## src/rtl/fall_detect_pkg.sv

```systemverilog
`default_nettype none
// ============================================================================
// Module   : fall_detect_pkg
// Purpose  : Shared types and constants for the windowed fall detector.
// Revision : 1.0 - initial release
// ============================================================================
package fall_detect_pkg;

    // Window controller states
    typedef enum logic [1:0] {
        IDLE    = 2'd0,
        COLLECT = 2'd1,
        DECIDE  = 2'd2,
        DONE    = 2'd3
    } state_t;

    // Beat classification: any channel out of band, or all channels out of band
    localparam logic MODE_ANY = 1'b0;
    localparam logic MODE_ALL = 1'b1;

endpackage
`default_nettype wire

```

## src/rtl/fall_range_cmp.sv

```systemverilog
`default_nettype none
// ============================================================================
// Module   : fall_range_cmp
// Purpose  : Single-channel out-of-band flag against an inclusive band.
// Revision : 1.0 - initial release
// ============================================================================
module fall_range_cmp #(
    parameter int DATA_W = 16
) (
    input  logic [DATA_W-1:0] ch,
    input  logic [DATA_W-1:0] lower_limit,
    input  logic [DATA_W-1:0] upper_limit,
    output logic              out_of_band
);

    // Both bounds count as out of band; an inverted/empty band flags everything
    always_comb begin
        out_of_band = (lower_limit >= upper_limit) ||
                      (ch <= lower_limit)          ||
                      (ch >= upper_limit);
    end

endmodule
`default_nettype wire

```

## src/rtl/fall_detect_window.sv

```systemverilog
`default_nettype none
// ============================================================================
// Module   : fall_detect_window
// Purpose  : Counts out-of-band accelerometer beats over a fixed window,
//            decides fall / no-fall, pulses done and drives a latched,
//            active-low LED alarm with a minimum hold time.
// Revision : 1.0 - initial release
// ============================================================================
module fall_detect_window
    import fall_detect_pkg::*;
#(
    parameter int DATA_W      = 16,
    parameter int NUM_CH      = 3,
    parameter int WIN_LEN     = 32,
    parameter int HIT_THRESH  = 2,
    parameter int DONE_CYCLES = 5,
    parameter int ALARM_HOLD  = 1024
) (
    input  logic                         clk,
    input  logic                         rst_n,
    input  logic                         start,
    input  logic                         s_valid,
    output logic                         s_ready,
    input  logic [NUM_CH*DATA_W-1:0]     s_data,
    input  logic [DATA_W-1:0]            lower_limit,
    input  logic [DATA_W-1:0]            upper_limit,
    input  logic                         mode,
    input  logic                         alarm_clr,
    output logic                         done,
    output logic                         alarm_n,
    output logic [$clog2(WIN_LEN+1)-1:0] hit_count
);

    localparam int CNT_W  = $clog2(WIN_LEN + 1);
    localparam int DCNT_W = $clog2(DONE_CYCLES + 1);
    localparam int HOLD_W = $clog2(ALARM_HOLD + 1);

    localparam logic [CNT_W-1:0]  C_BEAT_LAST = CNT_W'(WIN_LEN - 1);
    localparam logic [CNT_W-1:0]  C_HIT_MAX   = CNT_W'(WIN_LEN);
    localparam logic [CNT_W-1:0]  C_HIT_THR   = CNT_W'(HIT_THRESH);
    localparam logic [DCNT_W-1:0] C_DONE_LAST = DCNT_W'(DONE_CYCLES);
    localparam logic [HOLD_W-1:0] C_HOLD      = HOLD_W'(ALARM_HOLD);

    state_t              r_state;
    state_t              w_state_nxt;
    logic [CNT_W-1:0]    r_beat_idx;
    logic [DCNT_W-1:0]   r_done_cnt;
    logic [HOLD_W-1:0]   r_hold;
    logic                r_alarm_latch;
    logic [NUM_CH-1:0]   w_ch_oob;
    logic                w_beat_hit;
    logic                w_accept;
    logic                w_fall;

    for (genvar c = 0; c < NUM_CH; c++) begin : g_ch
        fall_range_cmp #(
            .DATA_W (DATA_W)
        ) u_cmp (
            .ch          (s_data[c*DATA_W +: DATA_W]),
            .lower_limit (lower_limit),
            .upper_limit (upper_limit),
            .out_of_band (w_ch_oob[c])
        );
    end

    // Beat classification and handshake / decision qualifiers
    always_comb begin
        w_beat_hit = (mode == MODE_ANY) ? (|w_ch_oob) : (&w_ch_oob);
        w_accept   = s_valid && s_ready;
        w_fall     = (r_state == DECIDE) && (hit_count >= C_HIT_THR);
    end

    // Next-state logic; dropping start aborts a window without a decision
    always_comb begin
        w_state_nxt = r_state;
        case (r_state)
            IDLE: begin
                if (start) w_state_nxt = COLLECT;
            end
            COLLECT: begin
                if (!start)
                    w_state_nxt = IDLE;
                else if (w_accept && (r_beat_idx == C_BEAT_LAST))
                    w_state_nxt = DECIDE;
            end
            DECIDE: begin
                w_state_nxt = DONE;
            end
            DONE: begin
                if (r_done_cnt == C_DONE_LAST) w_state_nxt = IDLE;
            end
            default: begin
                w_state_nxt = IDLE;
            end
        endcase
    end

    // State register with registered ready derived from the upcoming state
    always_ff @(posedge clk or negedge rst_n) begin
        if (!rst_n) begin
            r_state <= IDLE;
            s_ready <= 1'b0;
        end else begin
            r_state <= w_state_nxt;
            s_ready <= (w_state_nxt == COLLECT);
        end
    end

    // Beat index and hit counter; an abort edge discards any beat on that edge
    always_ff @(posedge clk or negedge rst_n) begin
        if (!rst_n) begin
            r_beat_idx <= '0;
            hit_count  <= '0;
        end else if ((r_state == IDLE) && start) begin
            r_beat_idx <= '0;
            hit_count  <= '0;
        end else if ((r_state == COLLECT) && start && w_accept) begin
            r_beat_idx <= r_beat_idx + CNT_W'(1);
            if (w_beat_hit && (hit_count != C_HIT_MAX))
                hit_count <= hit_count + CNT_W'(1);
        end
    end

    // done is registered from the DONE state, so it trails the state by a cycle
    always_ff @(posedge clk or negedge rst_n) begin
        if (!rst_n) begin
            r_done_cnt <= '0;
            done       <= 1'b0;
        end else begin
            done <= (r_state == DONE) && (r_done_cnt < C_DONE_LAST);
            if (r_state == DECIDE)
                r_done_cnt <= '0;
            else if ((r_state == DONE) && (r_done_cnt != C_DONE_LAST))
                r_done_cnt <= r_done_cnt + DCNT_W'(1);
        end
    end

    // Alarm latch and hold timer; a fresh fall beats a simultaneous clear
    always_ff @(posedge clk or negedge rst_n) begin
        if (!rst_n) begin
            r_hold        <= '0;
            r_alarm_latch <= 1'b0;
            alarm_n       <= 1'b1;
        end else begin
            alarm_n <= ~r_alarm_latch;
            if (w_fall) begin
                r_alarm_latch <= 1'b1;
                r_hold        <= C_HOLD;
            end else begin
                if (r_hold != '0)
                    r_hold <= r_hold - HOLD_W'(1);
                if ((r_hold == '0) && alarm_clr)
                    r_alarm_latch <= 1'b0;
            end
        end
    end

endmodule
`default_nettype wire
```

## config.mk

```make
export PLATFORM = asap7
export DESIGN_NAME = fall_detect_window
export DESIGN_NICKNAME = d
export VERILOG_FILES = /design/src/rtl/fall_detect_pkg.sv /design/src/rtl/fall_range_cmp.sv /design/src/rtl/fall_detect_window.sv
export SDC_FILE = /design/constraint.sdc
export NUM_CORES = 1
export LEC_CHECK = 0
export BUFFER_PORTS_ARGS = -buffer_cell BUFx2_ASAP7_75t_R
export CAP_MARGIN = 15
export CORE_UTILIZATION = 40
export CORNER = TC
export DETAILED_ROUTE_END_ITERATION = 8
export PLACE_DENSITY = 0.65
export SLEW_MARGIN = 20
export SYNTH_ARGS = -nofsm -noshare
export SYNTH_HDL_FRONTEND = slang
export SYNTH_SLANG_ARGS = --single-unit
```

## constraint.sdc

```tcl
# times in ps, capacitances in fF
create_clock -name clk -period 675 [get_ports clk]
set_clock_uncertainty 20 [all_clocks]
set_input_delay 67.5 -clock clk [delete_from_list [all_inputs] [get_ports clk]]
set_output_delay 67.5 -clock clk [all_outputs]
set_load 0.5 [all_outputs]
```

---- Yosys cells after proc, flatten, opt, wreduce, memory -nomap -nowiden ----
Cells that the tools add are included.
Widths: inputs -> output; s select.
storage, ports and cells
  bits in registers ....................... 32
  latch bits .............................. 0
  RAM bits ................................ 0
  bits in read-only memories .............. 0
  memories ................................ 0
operators by class
  add/sub/neg operators ................... 4
  multipliers ............................. 0
  divide/modulo/power cells ............... 0
  magnitude comparators ................... 9
  eq/ne operators ......................... 8
  shifts and indexed selects .............. 0
  mux-type cells .......................... 17
  bitwise logic cells ..................... 1
  reduce and logical (&&, ||, !) cells .... 27
operators with widths
  operator               count
  $ge 16x16->1           4
  $le 16x16->1           3
  $mux 6                 5
  $mux 11                2
  $add 6x1->6 const B    2
  $logic_not 11->1       1
  $reduce_bool 11->1     1
  $sub 11x1->11 const B  1
  $logic_and 1x1->1      10
  $reduce_bool 2->1      5
  $mux 2                 4
  $pmux 2 s4             1
  $eq 6x5->1 const B     1
  $ge 6x2->1 const B     1
  $logic_or 1x1->1       6
  $mux 3                 2
  $ne 6x6->1 const B     1
  $eq 2x1->1 const B     2
  $eq 2x2->1 const B     2
  $add 3x1->3 const B    1
  $eq 3x3->1 const B     1
  $lt 3x3->1 const B     1
  $mux 1                 3
  $ne 3x3->1 const B     1
  5 further kinds        5

---- Logic depth before layout (Yosys ltp) ----
Gate-level depths: netlist of run 1.
  word-level depth ........................ 9
  depth in mapped cells ................... 12
  depth with buffers taken out ............ 10

---- Hierarchy ----
A second synthesis of run 1 with hierarchy kept.
second synthesis, totals
  cells, all modules ...................... 556
  area, all modules ....................... 66.587 um^2
by module, submodules not included
  module              times used  cells an instance  area each (um^2)  seq. area each (um^2)
  fall_range_cmp      3           130                14.041            0.000
  fall_detect_window  1           166                24.465            12.131

---- Worst setup path before layout of run 1 ----
Ideal clock, no wire load.
  path type ............................... input to register
  start point ............................. input lower_limit[7]
  end point ............................... register hit_count[4]
  data arrival time ....................... 372.2 ps
  data required time ...................... 626.7 ps
  setup slack ............................. 254.5 ps
  stages on the path ...................... 12
  buffers on the path ..................... 2
  cells stage by stage .................... BUFx6f -> XNOR2x1 -> OA211x2 -> AND4x1 -> OA211x2 -> OR4x1 -> AO221x1 -> AND4x2 -> AO21x1 -> BUFx6f -> OA221x2 -> NOR3x1
on the way
  word-level cells in the longest chain between the ends .. 8
  elaborated cells between the ends (all ways) .. 16
  those cells by class .................... 4 x order compare; 1 x mux; 11 x reduce/logical
RTL lines
  what                                                 RTL line                                    text
  start: declaration                                   fall_detect_window.sv:25                    input logic [DATA_W-1:0] lower_limit,
  $ge 16x16->1 or $le 16x16->1 (tied branches)         fall_range_cmp.sv:18, fall_range_cmp.sv:19
  $logic_or 1x1->1                                     fall_range_cmp.sv:18                        out_of_band = (lower_limit >= upper_limit) ||
  $logic_or 1x1->1                                     fall_range_cmp.sv:19                        (ch <= lower_limit) ||
  $reduce_or 3->1 or $reduce_and 3->1 (tied branches)  fall_detect_window.sv:68                    w_beat_hit = (mode == MODE_ANY) ? (|w_ch_oob) : (&w_ch_oob);
  $mux 1 *                                             fall_detect_window.sv:68
  $logic_and 1x1->1 *                                  fall_detect_window.sv:119                   if (w_beat_hit && (hit_count != C_HIT_MAX))
  $reduce_bool 2->1 (no source line) *                 -
  $reduce_and 2->1 (no source line) *                  -
  end signal: assignment                               fall_detect_window.sv:120                   hit_count <= hit_count + CNT_W'(1);
  end: declaration                                     fall_detect_window.sv:31                    output logic [$clog2(WIN_LEN+1)-1:0] hit_count
Every way passes the cells marked *; elsewhere a longest branch is shown, timed or not.
A chain may end at the register's enable or synchronous reset.

---- Final worst setup path of run 1 ----
Ends and elaborated chain as after synthesis.

==> results by group, run 1 <==
Route
  • M2 WL: 538 um
  • Detail Route M3 WL: ~670 um
  • Detailed-route wire length: 1.400 mm
  • Number of design rule violations left after detail routing: 0
  • Iteration-0 DRC count of the detailed router: 100
  • Routed via count: a little under 5000
  • Detail-routed net length per standard cell: between 2 and 2.5 um
  • Detailed-routed wire length on M4: around 110 um
  • Mean number of vias per cell: approximately 7
  • Number of nets with antenna violations after detailed routing: 0
  • Detailed-routing iteration count for the pre-antenna-repair pass: 3

Timing
  • Headroom to the max-slew limit: 54.35%
  • Final number of max-transition violations: 0
  • Slew at the pin closest to its max-slew limit: 146.1 ps
  • Hold Slack: 12.05 ps
  • Final setup violation count: 0
  • Final period util: between 60% and 70%
  • Final critical-path required period: slightly above 400 ps
  • Total negative setup slack: 0 ps
  • RSZ-0062 raised after global routing: false
  • Final Hold Violating Endpoints: 0
  • Max Clk Rate: 2.440 GHz

Layout
  • Multi-input gate area in the final layout: 45.08 um^2
  • Number of nets in the finished design: 686
  • Non-filler cells in the finished layout: 691
  • Share of layout cells above drive strength 1: 50.58%
  • Total inserted antenna cells: 0
  • Layout overhead on the synthesized area: 16.85%
  • Number of fill cells in the layout: 823
  • Area taken by flip-flops and latches: 12.13 um^2
  • Finished Core Util: 47.93%

Synth
  • Share of Yosys cell area claimed by the top area cell type: roughly 20%
  • Count of cell types in the netlist: 41
  • Warning count from the yosys run: 1
  • Mean area per synthesized cell: 0.1273 um^2
  • Seq/Total Area, Yosys: about a fifth
  • Number of flip-flops and latches in the synthesized netlist: 32
  • Post-synthesis instance area: 61.37 um^2
  • Most area-consuming cells after synthesis: DFFASRHQNx1, XNOR2x2, MAJx2
  • Cell accounting for the most synthesized area: DFFASRHQNx1
  • Number of instances in the synthesized netlist: 482

CTS
  • Clock transition at the registers of the reported paths: 20 ps
  • Clock latency on the worst-skew pair: between 50 and 60 ps
  • Hold Buf Count CTS: 0
  • Total CTS buffers: 5
  • CTS Root Buffer Type: BUFx4
  • H-Tree Depth: 2
  • Clock Path Buffers: 2
  • CTS resizes: 0
  • Post-CTS setup buffers: 0
  • Number of sinks on the clock net: 32
  • TritonCTS clock tree: done

Place
  • Post-DP HPWL: between 1 and 1.5 mm
  • Count of input and output buffers: 94
  • Post-placement cell count: 683
  • Last weighted congestion value of the routability-driven placer: 0.6082

Setup path
  • Worst endpoint required time: 690 ps
  • Gate family responsible for the most delay along the worst path: compound AO/OA/AOI/OAI gates
  • Critical path start-end classification: primary input to flop
  • Sum of buffers and inverters on the critical path: 1
  • Crit path max-delay cell type: OA221x2
  • CP Max Fanout: 10
  • Worst path most repeated cell: OA211x2
  • Arrival time of the worst setup path: roughly 420 ps
  • Critical path cell sequence: BUFx2, XNOR2x1, OA211x2, AND4x1, OA211x2, OR4x1, AO221x1, AND4x2, AO21x1, OA221x2, NOR3x1
  • Slowest stage delay, CP: about 53 ps
  • Type of origin of the critical path: primary input
  • Element type at the critical path end: flop

Die
  • Row count: 45
  • Die boundary height: between 10 and 15 um
  • I/O pin total: 95
  • Core area: 149.6 um^2
  • Horizontal die dimension: 14.39 um
  • Initial core utilization: between 40% and 50%
  • Floorplan die area: 207.0 um^2

Pwr
  • LEAKAGE: between 50 and 60 nW
  • Worst ir drop on vdd: 1.029 mV
  • Power density cells: 2976 nW/um^2

Global route
  • First-pass GRT wire length: approximately 2.3 mm
  • Grt ovf: 0
  • Largest net degree at the start of global routing: 33
  • Overall track demand over capacity in global routing: 8.189%
  • Via count of the first global-routing pass: a little under 5000

Worst hold path
  • Path type of the worst min-delay path: primary input to asynchronous set/reset pin

Run status
  • Status: finished clean

Job
  • Max_cap viols: 0
-- where the power goes --
group          internal [mW]  switching (mW)
Clock                 0.0216          0.0195
Sequential            0.0532          0.0106
Combinational         0.0616          0.0468
-- layout make-up --
type,instances,area share [%]
Inverter,63,3.843
Tie cell,32,1.952
Tap cell,90,3.660
Timing Repair Buffer,94,9.557
Clock inverter,1,0.1017
Clock buffer,7,1.098
Multi-Input combinational cell,372,62.87
Sequential cell,32,16.92
-- cells by family after synthesis --
logic type | count (synthesis) | share of synthesized area [%]
flops | 32 | 19.77
buf+inv | 77 | 6.700
xor+xnor | 65 | 17.13
simple gates | 122 | 18.37
fa+ha+maj | 30 | 6.415
other cells | 1 | 0.07128
compound gates | 155 | 31.55
-- registers in the layout, summed over array words and instances (netlist names) --
register	count
done	1
r_done_cnt	3
r_hold	11
r_state	2
r_alarm_latch	1
hit_count	6
s_ready	1
alarm_n	1
r_beat_idx	6
-- final timing paths --
check	from	to	slack [ps]	cells after the start
worst max-delay path	lower_limit[7]	hit_count[4]	265	11
worst min-delay path	rst_n	r_beat_idx[3]	12	1
worst max register to register	r_hold[5]	r_hold[8]	304	9
worst min register to register	r_alarm_latch	alarm_n	29	0
max in group asynchronous	rst_n	alarm_n	553	1
min in group clk	alarm_clr	r_alarm_latch	25	3
-- worst register-to-register path: stages (launching register included) --
cell	delay, ps
DFFASRHQNx1	74
AND3x1	35
AND4x1	37
AND2x2	30
AOI21x1	15
AND3x1	32
AND3x1	35
AND2x2	29
XNOR2x2	28
AND2x2	19
-- metrics by stage --
| stage | total power [mW] | instance area (um^2) | worst slack [ps] |
|---|---|---|---|
| 3_5_place_dp | 0.1732 | 70.84 | 207.4 |
| 4_1_cts | 0.2140 | 71.70 | 268.0 |
| 6_report | 0.2134 | 71.70 | 265.1 |
| 2_1_floorplan | 0.1489 | 62.72 | 254.5 |
| 3_3_place_gp | 0.1720 | 70.84 | 212.6 |
| 5_1_grt | 0.2216 | 71.70 | 257.3 |
-- routing by layer --
layer	GRT usage [%]	share of wire, %	vias up
M7	0	0	-
M6	0	0	0
M5	3.494	6.2	2
M4	1.989	7.5	76
M3	16.40	48	268
M2	18.02	38	2679
M1	-	-	1938
-- cell usage after synthesis (all sizes together) --
cell type and instances:
AND5 4, OA211 28, INV 63, OA21 20
OA222 1, OAI21 6, TIEHI 1, OAI22 5
AO211 1, AO22 18, BUF 14, AOI21 13
NOR3 1, MAJ 30, OR5 1, AO32 2
NAND3 1, OA22 1, AND3 17, OR3 8
NOR2 12, AND2 34, OR4 6, XNOR2 60
OR2 14, AO221 14, XOR2 5, AOI22 7
OA221 6, AO21 28, AOI211 3, AO31 2
AND4 13, NAND2 11, DFFASRHQN 32
-- cell usage in the layout, fill, tap and decap left out, drive strengths merged, types with 11 or more instances in the layout --
master and count:
DFFASRHQN 32, OA21 20, AND2 34, AND3 17, AND4 13, BUF 101, NOR2 12, AO22 18
XNOR2 60, INV 64, MAJ 30, TIEHI 32, OR2 14, AO221 14, OA211 28, AO21 28
NAND2 11, AOI21 13
Note: power is estimated with default switching activity, not from simulation.
==> run 2: changes to the inputs <==
Settings changed: ABC_AREA from default to 1, PLACE_DENSITY 0.65 to 0.67.
Clock period 675 ps to 360 ps, I/O delays scaled along.
==> run 2 against run 1 <==
The run now ends with negative hold slack unresolved. Sequential power rose by 32%. Clock power rose by 76%. Critical path depth fell by 2. Worst setup slack got worse by 250 ps. Via count rose by 10%. Utilization barely moved. Worst hold slack got worse by 14 ps. Global-route usage fell by 1.0 points. Power rose by 120%. Register-to-register slack got worse by 290 ps. Clock-buffer cell count rose by 1.
==> results by group, run 2 <==
Die
  • I/O pin total: 95 (unchanged)
  • Die boundary height: 15.54 um (+8.0%)
  • Horizontal die dimension: 15.54 um (+8.0%)
  • Initial core utilization: 41.07% (+0.046 points)
  • Floorplan die area: 241.5 um^2 (+17%)
  • Row count: 49 (+8.9%)
  • Core area: 178.6 um^2 (+19%)

Setup path
  • Element type at the critical path end: flop
  • Worst endpoint required time: 378 ps (-312 ps)
  • Crit path max-delay cell type: DFFASRHQNx1
  • Worst path most repeated cell: AND3x1
  • Type of origin of the critical path: flop
  • Slowest stage delay, CP: 67 ps (+13 ps)
  • Gate family responsible for the most delay along the worst path: simple AND/OR/NAND/NOR gates
  • Critical path start-end classification: flop to flop
  • Sum of buffers and inverters on the critical path: 0 (-1)
  • Critical path cell sequence: AND3x1, AND3x1, AND3x1, AND3x2, NAND2x1, OA21x2, NAND2x1, AO21x1, AND3x1
  • CP Max Fanout: 4 (-6)
  • Arrival time of the worst setup path: 365 ps (-60 ps)

Route
  • Mean number of vias per cell: 6.071 (-15%)
  • Routed via count: 5482 (+10%)
  • Detail-routed net length per standard cell: 1.545 um (-24%)
  • Number of nets with antenna violations after detailed routing: 0 (unchanged)
  • Detailed-route wire length: 1.395 mm (-0.36%)
  • Number of design rule violations left after detail routing: 0 (unchanged)
  • Detailed-routing iteration count for the pre-antenna-repair pass: 4 (+1)
  • Iteration-0 DRC count of the detailed router: 64 (-36%)

Run status
  • Failing checks: negative hold slack
  • Status: finished with violations

Synth
  • Area fraction in compound gates after synthesis: 21.09% (-10 points)
  • Dominant synthesized flop cell: DFFASRHQNx1
  • Post-synthesis instance area: 73.35 um^2 (+20%)
  • Seq/Total Area, Yosys: 16.54% (-3.2 points)
  • Number of flip-flops and latches in the synthesized netlist: 32 (unchanged)
  • Count of cell types in the netlist: 42 (+2.4%)
  • Warning count from the yosys run: 1 (unchanged)
  • Most area-consuming cells after synthesis: DFFASRHQNx1, NAND2x1, NOR2x1
  • Adder-cell area share of the yosys netlist: 3.399% (-3.0 points)
  • Asr flop ratio synth: 100.0% (unchanged)
  • Mean area per synthesized cell: 0.1111 um^2 (-13%)
  • Most frequent cell after synthesis: INVx1
  • Main combinational cell family by area after synthesis: simple AND/OR/NAND/NOR gates
  • Post-synthesis xor/xnor area fraction: 12.14% (-5.0 points)
  • Most frequent cells after synthesis: INVx1, NAND2x1, NOR2x1
  • Area share of and/or/nand/nor cells after synthesis: 35.46% (+17 points)
  • Number of instances in the synthesized netlist: 660 (+37%)
  • Cell accounting for the most synthesized area: DFFASRHQNx1
  • Share of Yosys cell area claimed by the top area cell type: 16.54% (-3.2 points)

CTS
  • Post-CTS setup buffers: 0 (unchanged)
  • Number of sinks on the clock net: 32 (unchanged)
  • Clock transition at the registers of the reported paths: 19 ps (about the same)
  • H-Tree Depth: 2 (unchanged)
  • CTS Root Buffer Type: BUFx4
  • Clock Path Buffers: 2 (unchanged)
  • Clock latency on the worst-skew pair: 53 ps (-2 ps)
  • TritonCTS clock tree: done
  • Total CTS buffers: 5 (unchanged)

Timing
  • Final period util: between 90% and 100%
  • Final number of max-transition violations: 0 (unchanged)
  • Max Clk Rate: roughly 2.9 GHz
  • Final setup violation count: 0 (unchanged)
  • Total negative setup slack: 0 ps (unchanged)
  • Slew at the pin closest to its max-slew limit: 143.2 ps (-2.882 ps)
  • Final critical-path required period: 346.5 ps
  • Hold Slack: -1.470 ps (-13.52 ps)
  • Final Hold Violating Endpoints: 2 (+2)
  • RSZ-0062 raised after global routing: false
  • Headroom to the max-slew limit: 55.25% (+0.90 points)

Layout
  • Reg with most FFs: r_hold
  • Number of fill cells in the layout: 1053 (+28%)
  • Non-filler cells in the finished layout: 903 (+31%)
  • Number of nets in the finished design: 890 (+30%)
  • Layout overhead on the synthesized area: 16.68%
  • Share of layout cells above drive strength 1: 35.40% (-15 points)
  • Number of flip-flops under the largest register name: 11 (unchanged)
  • Highest-count cells in the layout ignoring fill and taps: INVx1, BUFx2, NAND2x1, NOR2x1, OAI21x1
  • Registers with the highest flip-flop counts: r_hold: 11 flops, hit_count: 6 flops, r_beat_idx: 6 flops
  • Total inserted antenna cells: 0 (unchanged)
  • Leading cell type in the layout, fill and taps excluded: INVx1

Global route
  • Largest net degree at the start of global routing: 33 (unchanged)
  • Grt ovf: 0 (unchanged)
  • Via count of the first global-routing pass: 5305 (+8.3%)
  • First-pass GRT wire length: 2.338 mm (+2.3%)
  • Overall track demand over capacity in global routing: 7.170% (-1.0 points)

Pwr
  • Worst ir drop on vdd: 2.266 mV (+120%)
  • Total power: 0.4756 mW (+120%)
  • Power density cells: 5558 nW/um^2 (+87%)
  • LEAKAGE: 61.99 nW (+19%)

Worst hold path
  • Path type of the worst min-delay path: primary input to asynchronous set/reset pin

Job
  • Max_cap viols: 0 (unchanged)

Place
  • Last weighted congestion value of the routability-driven placer: 0.5537 (-9.0%)
  • Count of input and output buffers: 94 (unchanged)
  • Post-DP HPWL: 1.263 mm (+6.0%)
  • Post-placement cell count: 891 (+30%)
[run 2: logic make-up (layout without fill, tap and decap cells)]
| family | after synthesis | in the layout |
|---|---|---|
| other | 1 | 32 |
| buffers and inverters | 145 | 259 |
| and+or+nand+nor | 271 | 271 |
| AOI/OAI and AO/OA | 137 | 137 |
| adders and majority gates | 19 | 19 |
| xor gates and xnor gates | 55 | 55 |
| DFF | 32 | 32 |
[run 2: area by class of cell]
class	count	area (um^2)	area share, %
clock buffers	8	0.8311	0.9710
inverters	127	5.934	6.934
multi-input cells	482	52.90	61.81
flip-flops and latches	32	12.13	14.17
well taps	98	2.858	3.339
tie cells	32	1.400	1.635
repair buffers	124	9.535	11.14
[run 2: report_power, final]
group	total, mW	internal (mW)	switching (mW)
logic	0.319	0.154	0.165
clock network	0.0722	0.0397	0.0325
registers	0.0842	0.0791	0.00507
total	0.476	0.273	0.203
[run 2: worst paths after layout]
| check | slack, ps | cells past startpoint | endpoint | startpoint |
|---|---|---|---|---|
| worst max-delay path | 13 | 9 | r_hold[2] | r_hold[1] |
| worst min-delay path | -1 | 2 | r_beat_idx[4] | rst_n |
| worst max register to register | 13 | 9 | r_hold[2] | r_hold[1] |
| worst min register to register | 26 | 0 | alarm_n | r_alarm_latch |
| max in group asynchronous | 257 | 2 | alarm_n | rst_n |
| min in group clk | 5 | 4 | s_ready | start |
[run 2: layer usage]
metal  vias up  routed length (um)  GRT usage (%)
M7           -                   0              0
M6           0                   0              0
M5           0                  62          1.948
M4          55                  85          1.600
M3         199                 671          14.45
M2        2900                 576          16.77
M1        2328                   -              -
[run 2: timing repair]
item | 4_1_cts | 5_1_grt
hold buffers | 4 | 0
endpoints found under the hold margin | 33 | 0
setup endpoints to repair | 0 | 1
gates resized for setup | 0 | 1
[run 2: through the flow]
stage / instance area (um^2) / setup slack, ps / hold WS (ps) / util [%]
floorplan: 74.71 / 5.683 / -10.67 / -
global placement: 84.45 / 1.176 / 25.48 / 47.28
detailed placement: 84.45 / -2.966 / 26.05 / 47.28
CTS: 85.57 / 8.721 / 1.272 / 47.91
global route: 85.58 / 0.4676 / 1.503 / 47.92
finish: 85.58 / 13.48 / -1.470 / 47.92
